File: src/rtl/log_8_32_pkg.sv
// Shared defaults and FSM encoding for the byte-to-word assembler and its sibling serializer stage.
package log_8_32_pkg;
  localparam int BYTE_W_DEF = 8;
  localparam int NBYTES_DEF = 4;
  localparam int HOLD_DEF   = 4;

  typedef enum logic {
    IDLE    = 1'b0,
    COLLECT = 1'b1
  } state_t;
endpackage

File: src/rtl/log_8_32_hold.sv
// Reloadable down-counter: valid stays high for HOLD cycles after the most recent load.
module log_8_32_hold #(
  parameter int HOLD = 4
) (
  input  logic clk_4f,
  input  logic reset,
  input  logic load,
  output logic valid
);
  localparam int HW = $clog2(HOLD + 1);

  logic [HW-1:0] r_cnt;

  // A reload during an active hold restarts the window, so a gapless stream keeps valid high.
  always_ff @(posedge clk_4f) begin
    if (!reset)               r_cnt <= '0;
    else if (load)            r_cnt <= HW'(HOLD);
    else if (r_cnt != '0)     r_cnt <= r_cnt - 1'b1;
  end

  assign valid = (r_cnt != '0);
endmodule

File: src/rtl/log_8_32.sv
// Assembles an MSB-first byte stream into NBYTES-wide words; a gap mid-word aborts it with err_out.
module log_8_32
  import log_8_32_pkg::*;
#(
  parameter int BYTE_W = BYTE_W_DEF,
  parameter int NBYTES = NBYTES_DEF,
  parameter int HOLD   = HOLD_DEF
) (
  input  logic                     clk_4f,
  input  logic                     reset,
  input  logic [BYTE_W-1:0]        data_in,
  input  logic                     valid_in,
  output logic [BYTE_W*NBYTES-1:0] data_out,
  output logic                     valid_out,
  output logic                     err_out
);
  localparam int W  = BYTE_W * NBYTES;
  localparam int CW = $clog2(NBYTES);

  state_t          r_state;
  logic [CW-1:0]   r_cnt;
  logic [W-1:0]    r_shift;
  logic            r_cmp;

  // Shifting left places the first byte of a word in the top lane after NBYTES stores.
  // A discarded partial word needs no clearing: the next word shifts in NBYTES fresh bytes.
  always_ff @(posedge clk_4f) begin
    if (!reset) begin
      r_state  <= IDLE;
      r_cnt    <= '0;
      r_shift  <= '0;
      r_cmp    <= 1'b0;
      data_out <= '0;
      err_out  <= 1'b0;
    end else begin
      r_cmp   <= 1'b0;
      err_out <= 1'b0;
      if (r_cmp) data_out <= r_shift;
      case (r_state)
        IDLE: begin
          if (valid_in) begin
            r_shift <= {r_shift[W-BYTE_W-1:0], data_in};
            r_cnt   <= CW'(1);
            r_state <= COLLECT;
          end
        end
        COLLECT: begin
          if (valid_in) begin
            r_shift <= {r_shift[W-BYTE_W-1:0], data_in};
            if (r_cnt == CW'(NBYTES - 1)) begin
              r_cnt   <= '0;
              r_state <= IDLE;
              r_cmp   <= 1'b1;
            end else begin
              r_cnt <= r_cnt + 1'b1;
            end
          end else begin
            r_cnt   <= '0;
            r_state <= IDLE;
            err_out <= 1'b1;
          end
        end
        default: begin
          r_cnt   <= '0;
          r_state <= IDLE;
        end
      endcase
    end
  end

  log_8_32_hold #(.HOLD(HOLD)) u_hold (
    .clk_4f (clk_4f),
    .reset  (reset),
    .load   (r_cmp),
    .valid  (valid_out)
  );
endmodule
File: config.mk
export PLATFORM = asap7
export DESIGN_NAME = log_8_32
export DESIGN_NICKNAME = d
export VERILOG_FILES = /design/src/rtl/log_8_32_pkg.sv /design/src/rtl/log_8_32_hold.sv /design/src/rtl/log_8_32.sv
export SDC_FILE = /design/constraint.sdc
export NUM_CORES = 1
export LEC_CHECK = 0
export ABC_AREA = 1
export BUFFER_PORTS_ARGS = -buffer_cell BUFx2_ASAP7_75t_R
export CELL_PAD_IN_SITES_DETAIL_PLACEMENT = 0
export CELL_PAD_IN_SITES_GLOBAL_PLACEMENT = 1
export CORE_MARGIN = 3
export CORE_UTILIZATION = 42
export CORNER = BC
export DETAILED_ROUTE_END_ITERATION = 10
export PLACE_DENSITY = 0.76
export SLEW_MARGIN = 20
export SYNTH_ARGS = -nofsm -noshare
export SYNTH_HDL_FRONTEND = slang
export SYNTH_SLANG_ARGS = --single-unit
File: constraint.sdc
# times in ps, capacitances in fF
create_clock -name clk_4f -period 120 [get_ports clk_4f]
set_input_delay 24 -clock clk_4f [delete_from_list [all_inputs] [get_ports clk_4f]]
set_output_delay 24 -clock clk_4f [all_outputs]
set_load 2 [all_outputs]
Word level (Yosys, flattened, before mapping)
Index checks and enable logic that the tools add are counted.
- bitwise gates (word level): 2
- add/subtract/negate cells: 2
- reductions and logical operators: 5
- eq/ne operators: 2
- muxes and demuxes: 13
- operators by type and width (kind ; number):
    $mux 32 ; 1
    $mux 2 ; 3
    $mux 3 ; 2
    $mux 1 ; 5
    $pmux 2 s2 ; 1
    $reduce_and 3->1 ; 1
    $reduce_bool 3->1 ; 1
    $sub 3x1->3 const B ; 1
    $add 2x1->2 const B ; 1
    $eq 2x2->1 const B ; 1
    $ne 2x2->1 const B ; 1
    $not 1->1 ; 2
    $pmux 1 s2 ; 1
    $reduce_and 2->1 ; 1
    $reduce_bool 2->1 ; 1
    $reduce_or 2->1 ; 1
- flip-flop bits (word level): 72
- output and inout port bits: 34
- input port bits: 11
- word-level logic and storage cells: 32

Logic depth before layout (Yosys ltp)
Gate-level depths: netlist (run 1).
- depth in word-level cells: 4
- depth in mapped cells: 5
- mapped depth without buffers: 4

Cells and area by module
From an unflattened synthesis (run 1), not the netlist that was laid out.
- cell total of the unflattened synthesis: 287
- area total of the unflattened synthesis: 42.209 um2
- modules (own cells, without submodules) (module ; area an instance (um2) ; sequential area each (um2) ; cells an instance ; times used):
    log_8_32 ; 40.270 ; 20.120 ; 272 ; 1
    log_8_32_hold ; 1.939 ; 0.875 ; 15 ; 1

Least setup slack after synthesis (run 1)
No wires, ideal clock.
- kind: register to register
- start: reg r_cmp
- end: reg data_out[19]
- setup slack: -1.2 ps
- required time: 104.8 ps
- setup time: 15.2 ps
- arrival time: 106.0 ps
- stages on the path, launching flop included: 6
- cells stage by stage: DFFHQNx1 BUFx6f INVx8 BUFx12f NAND2x1 AND3x2
- RTL lines (what ; line ; text):
    from (decl) ; log_8_32.sv:23 ; logic r_cmp;
    from (signal assigned) ; log_8_32.sv:32 ; r_cmp <= 1'b0;
    from (signal assigned) ; log_8_32.sv:36 ; r_cmp <= 1'b0;
    from (signal assigned) ; log_8_32.sv:53 ; r_cmp <= 1'b1;
    to (signal assigned) ; log_8_32.sv:38 ; if (r_cmp) data_out <= r_shift;
    to (decl) ; log_8_32.sv:13 ; output logic [BYTE_W*NBYTES-1:0] data_out,

Worst setup path in the final report (run 1)
- start: reg u_hold.r_cnt[0]
- end: out valid_out
- word-level cells in the longest chain between the ends: 1
- RTL lines (what ; line ; text):
    from (decl) ; log_8_32_hold.sv:12 ; logic [HW-1:0] r_cnt;
    from (signal assigned) ; log_8_32_hold.sv:17 ; else if (load) r_cnt <= HW'(HOLD);
    from (signal assigned) ; log_8_32_hold.sv:18 ; else if (r_cnt != '0) r_cnt <= r_cnt - 1'b1;
    $reduce_bool 3->1 ; log_8_32_hold.sv:21 ; assign valid = (r_cnt != '0);
    to (decl) ; log_8_32.sv:14 ; output logic valid_out,
Every way passes these cells.

==> key figures, run 1 <==
Outcome
  – Status: finished with violations
  – Failing checks: setup timing

Worst setup path
  – CP top delay family: flip-flops
  – Critical Path Start Type: flip-flop
  – Slowest CP cell: DFFHQNx1
  – Crit-path max cell delay: roughly 43 ps
  – Bufs and invs on worst path: 1
  – Crit path max fanout: 2
  – Crit end category: output pin
  – CP Cell Sequence: NAND2x1 -> OR2x2 -> BUFx3
  – Crit Path Class: reg2out
  – CP Data Arrival Time: between 100 and 150 ps
  – WP data required: approximately 96 ps

Detailed routing
  – Drt pass-1 iters: 3
  – M4 wire len: ~74 um
  – Vias: between 2000 and 3000
  – Wire length on M3: ~390 um
  – Wire length on M2: between 300 and 400 um
  – Drt total wl: about 830 um
  – Drt via density: 5.55
  – DRT iter0 DRCs: 37
  – # DRC: 0
  – Detail Route Antenna Nets: 0
  – DR WL/cell: ~1.7 um

Layout
  – Final Util: 0.599
  – Ant diodes: 0
  – Filler cell count: ~520
  – Share of post-route cells with drive strength above 1: 0.518
  – Number of nets in the layout: between 400 and 500
  – Area growth syn-to-layout: 37.8%

Floorplanning
  – Row cnt: 36
  – Io pins: 45
  – Die Area: roughly 260 um^2
  – Die width: 16.0 um
  – Starting Density: 0.435
  – Die height: 16.0 um
  – Core area: approximately 97 um^2

Timing
  – Fmax: 6.39 GHz
  – Hold Vio Cnt, Final: 0
  – Clk_skew: approximately 3.6 ps
  – Period minus WS final: roughly 160 ps
  – RSZ-0062 raised after global routing: yes
  – Final worst slack: -36.4 ps
  – Max-slew headroom: 0.866
  – Max Slew Vio Count: 0
  – Tightest Pin Transition: 42.9 ps
  – Fin crit share: 1.30
  – TNS Setup: -990 ps
  – Final setup vio count: just under 70

Logic synthesis
  – Most common cell in the netlist: DFFHQNx1
  – Top cells by area, synth: DFFHQNx1 (50%), NAND2x1 (13%), OAI22x1 (11%)
  – Sequential area share after synthesis: 0.497
  – Post-Synthesis Cell Area: ~42 um^2
  – Asr flop ratio synth: 0
  – Cell variety after synth: 24
  – Area leader, netlist: DFFHQNx1
  – Mean Syn Cell Area: 0.148 um^2
  – Yosys reg bits: ~70
  – Post-synth top flop: DFFHQNx1
  – Most instantiated cells after synthesis: DFFHQNx1 (72), NAND2x1 (61), INVx1 (46), OAI22x1 (32), AND3x2 (26)
  – Mapped Cells: roughly 290
  – Yosys warns: 1
  – Synth Net Count: roughly 300
  – Top-area cell type share of the netlist area: 0.497

Clock tree
  – TritonCTS buffer count: 9
  – CTS tree: built
  – Sink Count: 72
  – Clk pin slew, worst setup/hold paths: 28 ps
  – Root Buffer Master: BUFx2
  – Worst-Skew Late Latency: 47 ps
  – Clock Tree Buf Depth: 2
  – H-Tree Depth: 3

Power
  – Power Density: 30400 mW/mm^2
  – Leak Pwr: about 46 nW
  – Peak supply drop: between 10000 and 15000 uV

Placement
  – Routability cong.: roughly 0.53
  – Port bufs: 44
  – Dpl ws: -10.7 ps
  – Hpwl dp: around 550 um

Global routing
  – Pin count of the biggest net entering global routing: 16
  – Global-route usage over all layers: 0.0390
  – Vias in the first global route: approximately 2700
  – GRT overflow: 0
  – First-pass GRT wire length: 1.30 mm

Flow run
  – Maxcap violations: 0

Min path
  – Hold Path Class: in2reg
-- registers in the layout, indices dropped and copies added, names as in the netlist --
name and count:
data_out 32, u_hold.r_cnt 3, err_out 1, r_cnt 2
r_cmp 1, r_shift 32, r_state 1
-- cell families after synthesis --
kind of cell           after synthesis  share of synthesized area
AO/OA/AOI/OAI                       41                      0.141
AND/OR/NAND/NOR                    104                      0.230
XOR/XNOR                             2                    0.00760
buffers and inverters               66                      0.124
flip-flops                          72                      0.497
-- layer usage --
metal / track usage / vias up / share of wire
M1: - / 1145 / -
M7: 0 / - / 0
M6: 0 / 0 / 0
M3: 0.0739 / 97 / 0.47
M2: 0.0818 / 1420 / 0.41
M5: 0.0140 / 0 / 0.031
M4: 0.0204 / 30 / 0.089
-- cell type report --
class,count,area [um^2],area share
inverters,48,2.22,0.0381
repair inverters,4,0.671,0.0115
clock inverters,5,0.394,0.00677
well taps,72,2.10,0.0361
clock buffers,11,1.53,0.0263
repair buffers,126,12.5,0.215
flip-flops and latches,72,21.0,0.361
multi-input cells,147,17.8,0.306
-- what timing repair did --
item | CTS | global route
setup buffers | 37 | 4
hold buffers | 18 | 0
pin swaps | 7 | 9
hold endpoints to repair | 10 | 0
cloned | 6 | 2
endpoints found under the setup margin | 65 | 68
resized for setup | 73 | 29
-- tightest hold or removal path: stages --
cell    delay (ps)
BUFx2           10
BUFx2           20
AND3x1          15
-- metrics by stage --
stage / cell area, um^2 / instances / power (mW) / hold WS (ps)
after detailed placement: 46.7 / 403 / 1.08 / 35.8
after floorplan: 42.2 / 285 / 1.06 / 25.6
after CTS: 56.2 / 480 / 1.77 / 7.75
after global placement: 46.7 / 403 / 1.08 / 35.6
after global routing: 58.2 / 485 / 1.81 / 6.76
final: 58.2 / 485 / 1.77 / 8.90
-- layout by cell type (no fill, tap or decap), types with 2 or more instances in the layout --
cell,netlist,final
AND3x1,3,3
DFFHQNx1,72,72
XOR2x2,2,2
NAND2x2,2,31
BUFx2,3,37
AOI211x1,4,4
BUFx24,0,2
AND3x2,26,26
AND2x4,0,2
INVx11,0,2
AND2x2,4,2
INVx3,0,4
BUFx12f,6,8
BUFx6f,7,8
INVx8,1,3
OAI21x1,3,3
BUFx3,1,82
INVx1,46,46
NAND2x1,61,32
NOR2x1,5,5
OAI22x1,32,32
-- power by group --
group	internal [mW]	total [mW]	switching, mW
clock	0.347	0.698	0.351
sequential	0.920	0.943	0.0232
combinational	0.0608	0.126	0.0653
total	1.33	1.77	0.439
-- final timing paths --
kind / startpoint / endpoint / slack, ps / cells after the start
hold / removal: reset / data_out[0] / 9 / 3
setup / recovery: u_hold.r_cnt[0] / valid_out / -36 / 3
hold reg to reg: r_shift[26] / r_shift[26] / 37 / 1
setup reg to reg: r_cmp / data_out[14] / -24 / 6
(Power assumes the default switching activity.)
==> run 2: changes to the inputs <==
CELL_PAD_IN_SITES_DETAIL_PLACEMENT = unset   (was 0)
CELL_PAD_IN_SITES_GLOBAL_PLACEMENT = unset   (was 1)
CORE_UTILIZATION = 50   (was 42)
PLACE_DENSITY = 0.74   (was 0.76)
==> run 2 against run 1 <==
The run still ends with setup timing unresolved. Sequential cell count is the same. Total power fell by 8.1%. Register-to-register slack improved by 8 ps. First-iteration DRC count is 11% higher. Cell count decreased by 1.2%. Clock-buffer cell count increased by 2. Highest routed layer unchanged.
==> key figures, run 2 (same netlist as run 1, synthesis figures left out) <==
Power
  – Power Density: 27900 mW/mm^2
  – Seq pwr share: 0.579
  – Peak supply drop: about 8700 uV
  – Clock share of power: 0.343
  – Sw Share: 0.257
  – Comb power frac: 0.079
  – Int Power: between 1 and 1.5 mW
  – Psw: 418 uW
  – Leak Pwr: 45.5 nW

Layout
  – Final Util: 0.715
  – Filler cell count: 368
  – Commonest non-fill, non-tap cell in the layout: BUFx3
  – Most frequent cells in the layout: BUFx3 (81), DFFHQNx1 (72), INVx1 (46)
  – Share of post-route cells with drive strength above 1: 0.542
  – Number of nets in the layout: about 420
  – Ant diodes: 0
  – Area growth syn-to-layout: 37.8%
  – Final instance area: 58.2 um^2
  – Largest registers: data_out x32, r_shift x32, u_hold.r_cnt x3

Worst setup path
  – Worst R2R Start: r_cmp
  – Crit path max fanout: 2
  – R2R setup slack: -16 ps
  – WP data required: about 96 ps
  – Crit end category: output pin
  – CP Data Arrival Time: ~130 ps
  – RR Endpoint: data_out[5]
  – R2r worst-path depth: 5
  – CP Capture Point: valid_out
  – Critical Path Start Type: flip-flop
  – Crit Path Class: reg2out
  – Launch point of the worst path: u_hold.r_cnt[1]

Detailed routing
  – Drt total wl: between 800 and 900 um
  – DRT iter0 DRCs: 41
  – Drt pass-1 iters: 3
  – Drt via density: between 5 and 6
  – Vias: ~2700
  – # DRC: 0
  – Detail Route Antenna Nets: 0
  – DR WL/cell: around 1.7 um

Floorplanning
  – Io pins: 45
  – Starting Density: 0.519
  – Core area: 81.3 um^2
  – Die width: approximately 15 um
  – Row cnt: 33
  – Die height: about 15 um
  – Die Area: between 200 and 250 um^2

Min path
  – Hold Path Class: in2reg

Clock tree
  – TritonCTS buffer count: 9
  – Clk pin slew, worst setup/hold paths: 27 ps
  – CTS tree: built
  – Worst-Skew Late Latency: ~47 ps
  – H-Tree Depth: 3
  – Root Buffer Master: BUFx2
  – Sink Count: 72
  – Clock Tree Buf Depth: 2

Timing
  – Fin crit share: 1.32
  – Hold slack: 3.52 ps
  – Max-slew headroom: 0.870
  – Hold Vio Cnt, Final: 0
  – Fmax: between 6 and 7 GHz
  – TNS Setup: -952 ps
  – Final setup vio count: 67
  – Max Slew Vio Count: 0
  – RSZ-0062 raised after global routing: yes
  – Period minus WS final: 158 ps
  – Final worst slack: -38.0 ps
  – Clk_skew: about 3.6 ps
  – Tightest Pin Transition: around 42 ps

Outcome
  – Failing checks: setup timing
  – Status: finished with violations

Global routing
  – First-pass GRT wire length: 1.29 mm
  – Vias in the first global route: 2648
  – Global-route usage over all layers: 0.0439
  – Pin count of the biggest net entering global routing: 17
  – GRT overflow: 0

Flow run
  – Maxcap violations: 0

Placement
  – Routability cong.: 0.498
  – Hpwl dp: around 550 um
  – Placed inst area: roughly 47 um^2
  – Port bufs: 44
run 2: changes by cell type in the layout (fill, tap and decap cells not counted), sizes merged:
cell  change
BUF       +3
INV       -3
run 2: cell type report:
cell class	instances	area [um^2]	share of cell area
clock buffers	13	1.20	0.0206
clock inverters	3	0.277	0.00476
inverters	48	2.26	0.0389
multi-input cells	147	18.4	0.317
flip-flops and latches	72	21.0	0.361
well taps	66	1.92	0.0331
repair buffers	127	12.6	0.217
repair inverters	3	0.437	0.00752
run 2: worst min-delay path by stage:
| stage | end | from | cells after the start |
|---|---|---|---|
| 5_1_grt | err_out | valid_in | 4 |
| 3_3_place_gp | r_shift[31] | r_shift[31] | 1 |
| 3_5_place_dp | r_shift[31] | r_shift[31] | 1 |
| 2_1_floorplan | r_shift[0] | data_in[0] | 2 |
| 4_1_cts | err_out | reset | 3 |
| 6_report | err_out | valid_in | 4 |
run 2: power groups by stage:
stage,sequential (mW),combinational (mW),clock (mW)
2_1_floorplan,0.975,0.0849,0
3_3_place_gp,0.975,0.104,0
3_5_place_dp,0.975,0.106,0
4_1_cts,0.940,0.125,0.560
5_1_grt,0.941,0.133,0.590
6_report,0.940,0.128,0.556
run 2: repair_timing:
action	4_1_cts	5_1_grt
pin swaps	12	23
setup buffers	34	6
hold buffers	16	1
resized for setup	85	27
setup endpoints to repair	63	67
cloned	6	0
endpoints found under the hold margin	8	1
run 2: metrics by stage:
stage,worst slack (ps),cells,total power [mW]
finish,-38.0,479,1.62
detailed placement,-6.32,400,1.08
CTS,-40.2,472,1.62
global placement,-4.15,400,1.08
global route,-44.2,479,1.66
floorplan,-1.03,285,1.06
run 2: worst max-delay path, stage by stage (launching register included):
cell and delay [ps]:
DFFHQNx1 43, NAND2x1 15, OR2x2 17, BUFx6f 12
run 2: layer usage:
layer,vias to the layer above,routed length [um],GRT usage
M5,0,26,0.0153
M3,99,409,0.0876
M6,0,0,0
M4,30,65,0.0219
M7,-,0,0
M1,1145,-,-
M2,1431,314,0.0884
==> run 3: changes to the inputs <==
SETUP_SLACK_MARGIN = 50.0   (was unset)
==> run 3 against run 2 <==
The run still ends with setup timing unresolved. Non-clock buffer count grew 3. Die area is the same. Sequential power is essentially flat. Fmax grew 1.7%. Clock-buffer cell count grew 1. Worst hold slack lost 0.42 ps. Critical path type unchanged.
==> key figures, run 3 (same netlist as run 1, synthesis figures left out) <==
Timing
  – RSZ-0062 raised after global routing: yes
  – Hold Vio Cnt, Final: 0
  – Final setup vio count: approximately 70
  – TNS Setup: -780 ps
  – Max-slew headroom: 0.887
  – Clk_skew: roughly 4.4 ps
  – Fin crit share: 1.30
  – Max Slew Vio Count: 0
  – Final worst slack: -35.4 ps
  – Fmax: around 6.4 GHz
  – Tightest Pin Transition: between 30 and 40 ps
  – Hold slack: approximately 3.1 ps
  – Period minus WS final: ~160 ps

Clock tree
  – Clk pin slew, worst setup/hold paths: 26 ps
  – Sink Count: slightly above 70
  – CTS tree: built
  – H-Tree Depth: 3
  – Root Buffer Master: BUFx2
  – TritonCTS buffer count: 9
  – Clock Tree Buf Depth: 2
  – Worst-Skew Late Latency: 47 ps

Outcome
  – Failing checks: setup timing
  – Status: finished with violations

Global routing
  – Pin count of the biggest net entering global routing: 18
  – First-pass GRT wire length: between 1 and 1.5 mm
  – GRT overflow: 0
  – Global-route usage over all layers: 0.0438
  – Vias in the first global route: about 2700

Placement
  – Placed instance count: 399
  – Routability cong.: 0.525
  – Hpwl dp: roughly 540 um
  – Placed inst area: roughly 47 um^2
  – Port bufs: 44

Layout
  – Number of nets in the layout: roughly 420
  – Most frequent cells in the layout: BUFx3 (85), DFFHQNx1 (64), INVx1 (44)
  – Final instance area: between 50 and 60 um^2
  – Finished Layout Cells: just under 500
  – Ant diodes: 0
  – Share of post-route cells with drive strength above 1: 0.558
  – Largest registers: data_out x32, r_shift x32, u_hold.r_cnt x3
  – Commonest non-fill, non-tap cell in the layout: BUFx3
  – Area growth syn-to-layout: 38.1%
  – Final Util: 0.717
  – Filler cell count: between 300 and 400

Detailed routing
  – DR WL/cell: roughly 1.7 um
  – Wire length on M3: 372 um
  – Drt pass-1 iters: 4
  – M4 wire len: between 80 and 90 um
  – Top routing layer in use: M5
  – # DRC: 0
  – Drt via density: between 5 and 6
  – Drt total wl: 809 um
  – Vias: 2733
  – Wire length on M2: approximately 320 um
  – DRT iter0 DRCs: 72
  – Detail Route Antenna Nets: 0

Worst setup path
  – Crit-path max cell delay: between 40 and 50 ps
  – Worst R2R Start: r_cmp
  – RR Endpoint: data_out[2]
  – CP top delay family: flip-flops
  – Crit path max fanout: 2
  – R2r worst-path depth: 4
  – CP Cell Sequence: NAND2x1 -> OR2x2 -> BUFx3
  – Stages on the worst setup path: 3
  – Crit end category: output pin
  – WP data required: about 96 ps
  – Slowest CP cell: DFFHQNx1
  – CP Capture Point: valid_out
  – Critical Path Start Type: flip-flop
  – Bufs and invs on worst path: 1
  – R2R setup slack: -14 ps
  – Crit Path Class: reg2out
  – CP Data Arrival Time: roughly 130 ps
  – Launch point of the worst path: u_hold.r_cnt[1]

Floorplanning
  – Die width: between 15 and 20 um
  – Core area: 81.3 um^2
  – Io pins: 45
  – Die height: 15.2 um
  – Die Area: 231 um^2
  – Row cnt: 33
  – Starting Density: 0.519

Power
  – Seq pwr share: 0.531
  – Peak supply drop: roughly 8400 uV
  – Sw Share: 0.237
  – Power Density: ~30000 mW/mm^2
  – Comb power frac: 0.076
  – Leak Pwr: between 40 and 50 nW
  – Clock share of power: 0.393
  – Int Power: between 1 and 1.5 mW
  – Psw: 420 uW

Flow run
  – Maxcap violations: 0

Min path
  – Hold Path Class: in2reg
-- run 3: cell count changes in the layout (fill, tap and decap cells not counted), moves of 2 or more --
cell,before,now
BUFx12f,7,5
DFFHQNx1,72,64
BUFx3,81,85
INVx2,1,3
NAND2x2,41,35
DFFHQNx2,0,8
INVx1,46,44
AND2x2,1,3
AND2x4,3,1
NAND2x1,22,28
-- run 3: worst min path at each step --
stage | cells after the start | to | slack [ps] | start
3_5_place_dp | 1 | r_shift[25] | 36 | r_shift[25]
2_1_floorplan | 2 | r_shift[0] | 26 | data_in[0]
5_1_grt | 3 | r_cnt[0] | 0.9 | valid_in
3_3_place_gp | 1 | r_shift[29] | 36 | r_shift[29]
6_report | 3 | r_cnt[0] | 3 | valid_in
4_1_cts | 3 | r_state | 1 | reset
-- run 3: metrics by stage --
| stage | total power, mW | setup slack [ps] |
|---|---|---|
| 6_report | 1.77 | -35.4 |
| 3_5_place_dp | 1.08 | -9.86 |
| 3_3_place_gp | 1.08 | -7.55 |
| 4_1_cts | 1.77 | -38.7 |
| 2_1_floorplan | 1.06 | -1.03 |
| 5_1_grt | 1.81 | -42.6 |
-- run 3: what timing repair did --
action | 4_1_cts | 5_1_grt
gates resized for setup | 101 | 8
setup buffers | 34 | 10
pin swaps | 35 | 20
hold buffers | 18 | 0
hold endpoints to repair | 10 | 0
cloned | 5 | 0
setup endpoints to repair | 106 | 106
-- run 3: power groups by stage --
stage	clock network [mW]	logic, mW	registers, mW
6_report	0.697	0.136	0.940
5_1_grt	0.726	0.141	0.942
4_1_cts	0.699	0.126	0.940
3_5_place_dp	0	0.101	0.976
3_3_place_gp	0	0.101	0.975
2_1_floorplan	0	0.0874	0.976
-- run 3: cell type report --
type                    instances  area, um^2  share of cell area
flip-flops and latches         72        21.1               0.362
multi-input cells             147        18.0               0.309
repair buffers                130        12.6               0.216
inverters                      48        2.29              0.0393
well taps                      66        1.92              0.0330
clock buffers                  14        1.75              0.0300
repair inverters                3       0.437             0.00750
clock inverters                 2       0.175             0.00300
-- run 3: layer usage --
layer  vias to the layer above  track usage
M1                        1151            -
M7                           -            0
M6                           0            0
M5                           0       0.0149
M2                        1434       0.0917
M4                          29       0.0227
M3                         119       0.0841
-- run 3: worst reg2reg max path, delay by kind of cell (launching register included) --
family	cells	stage delay [ps]
buf+inv	2	51
flops	1	44
simple gates	2	31
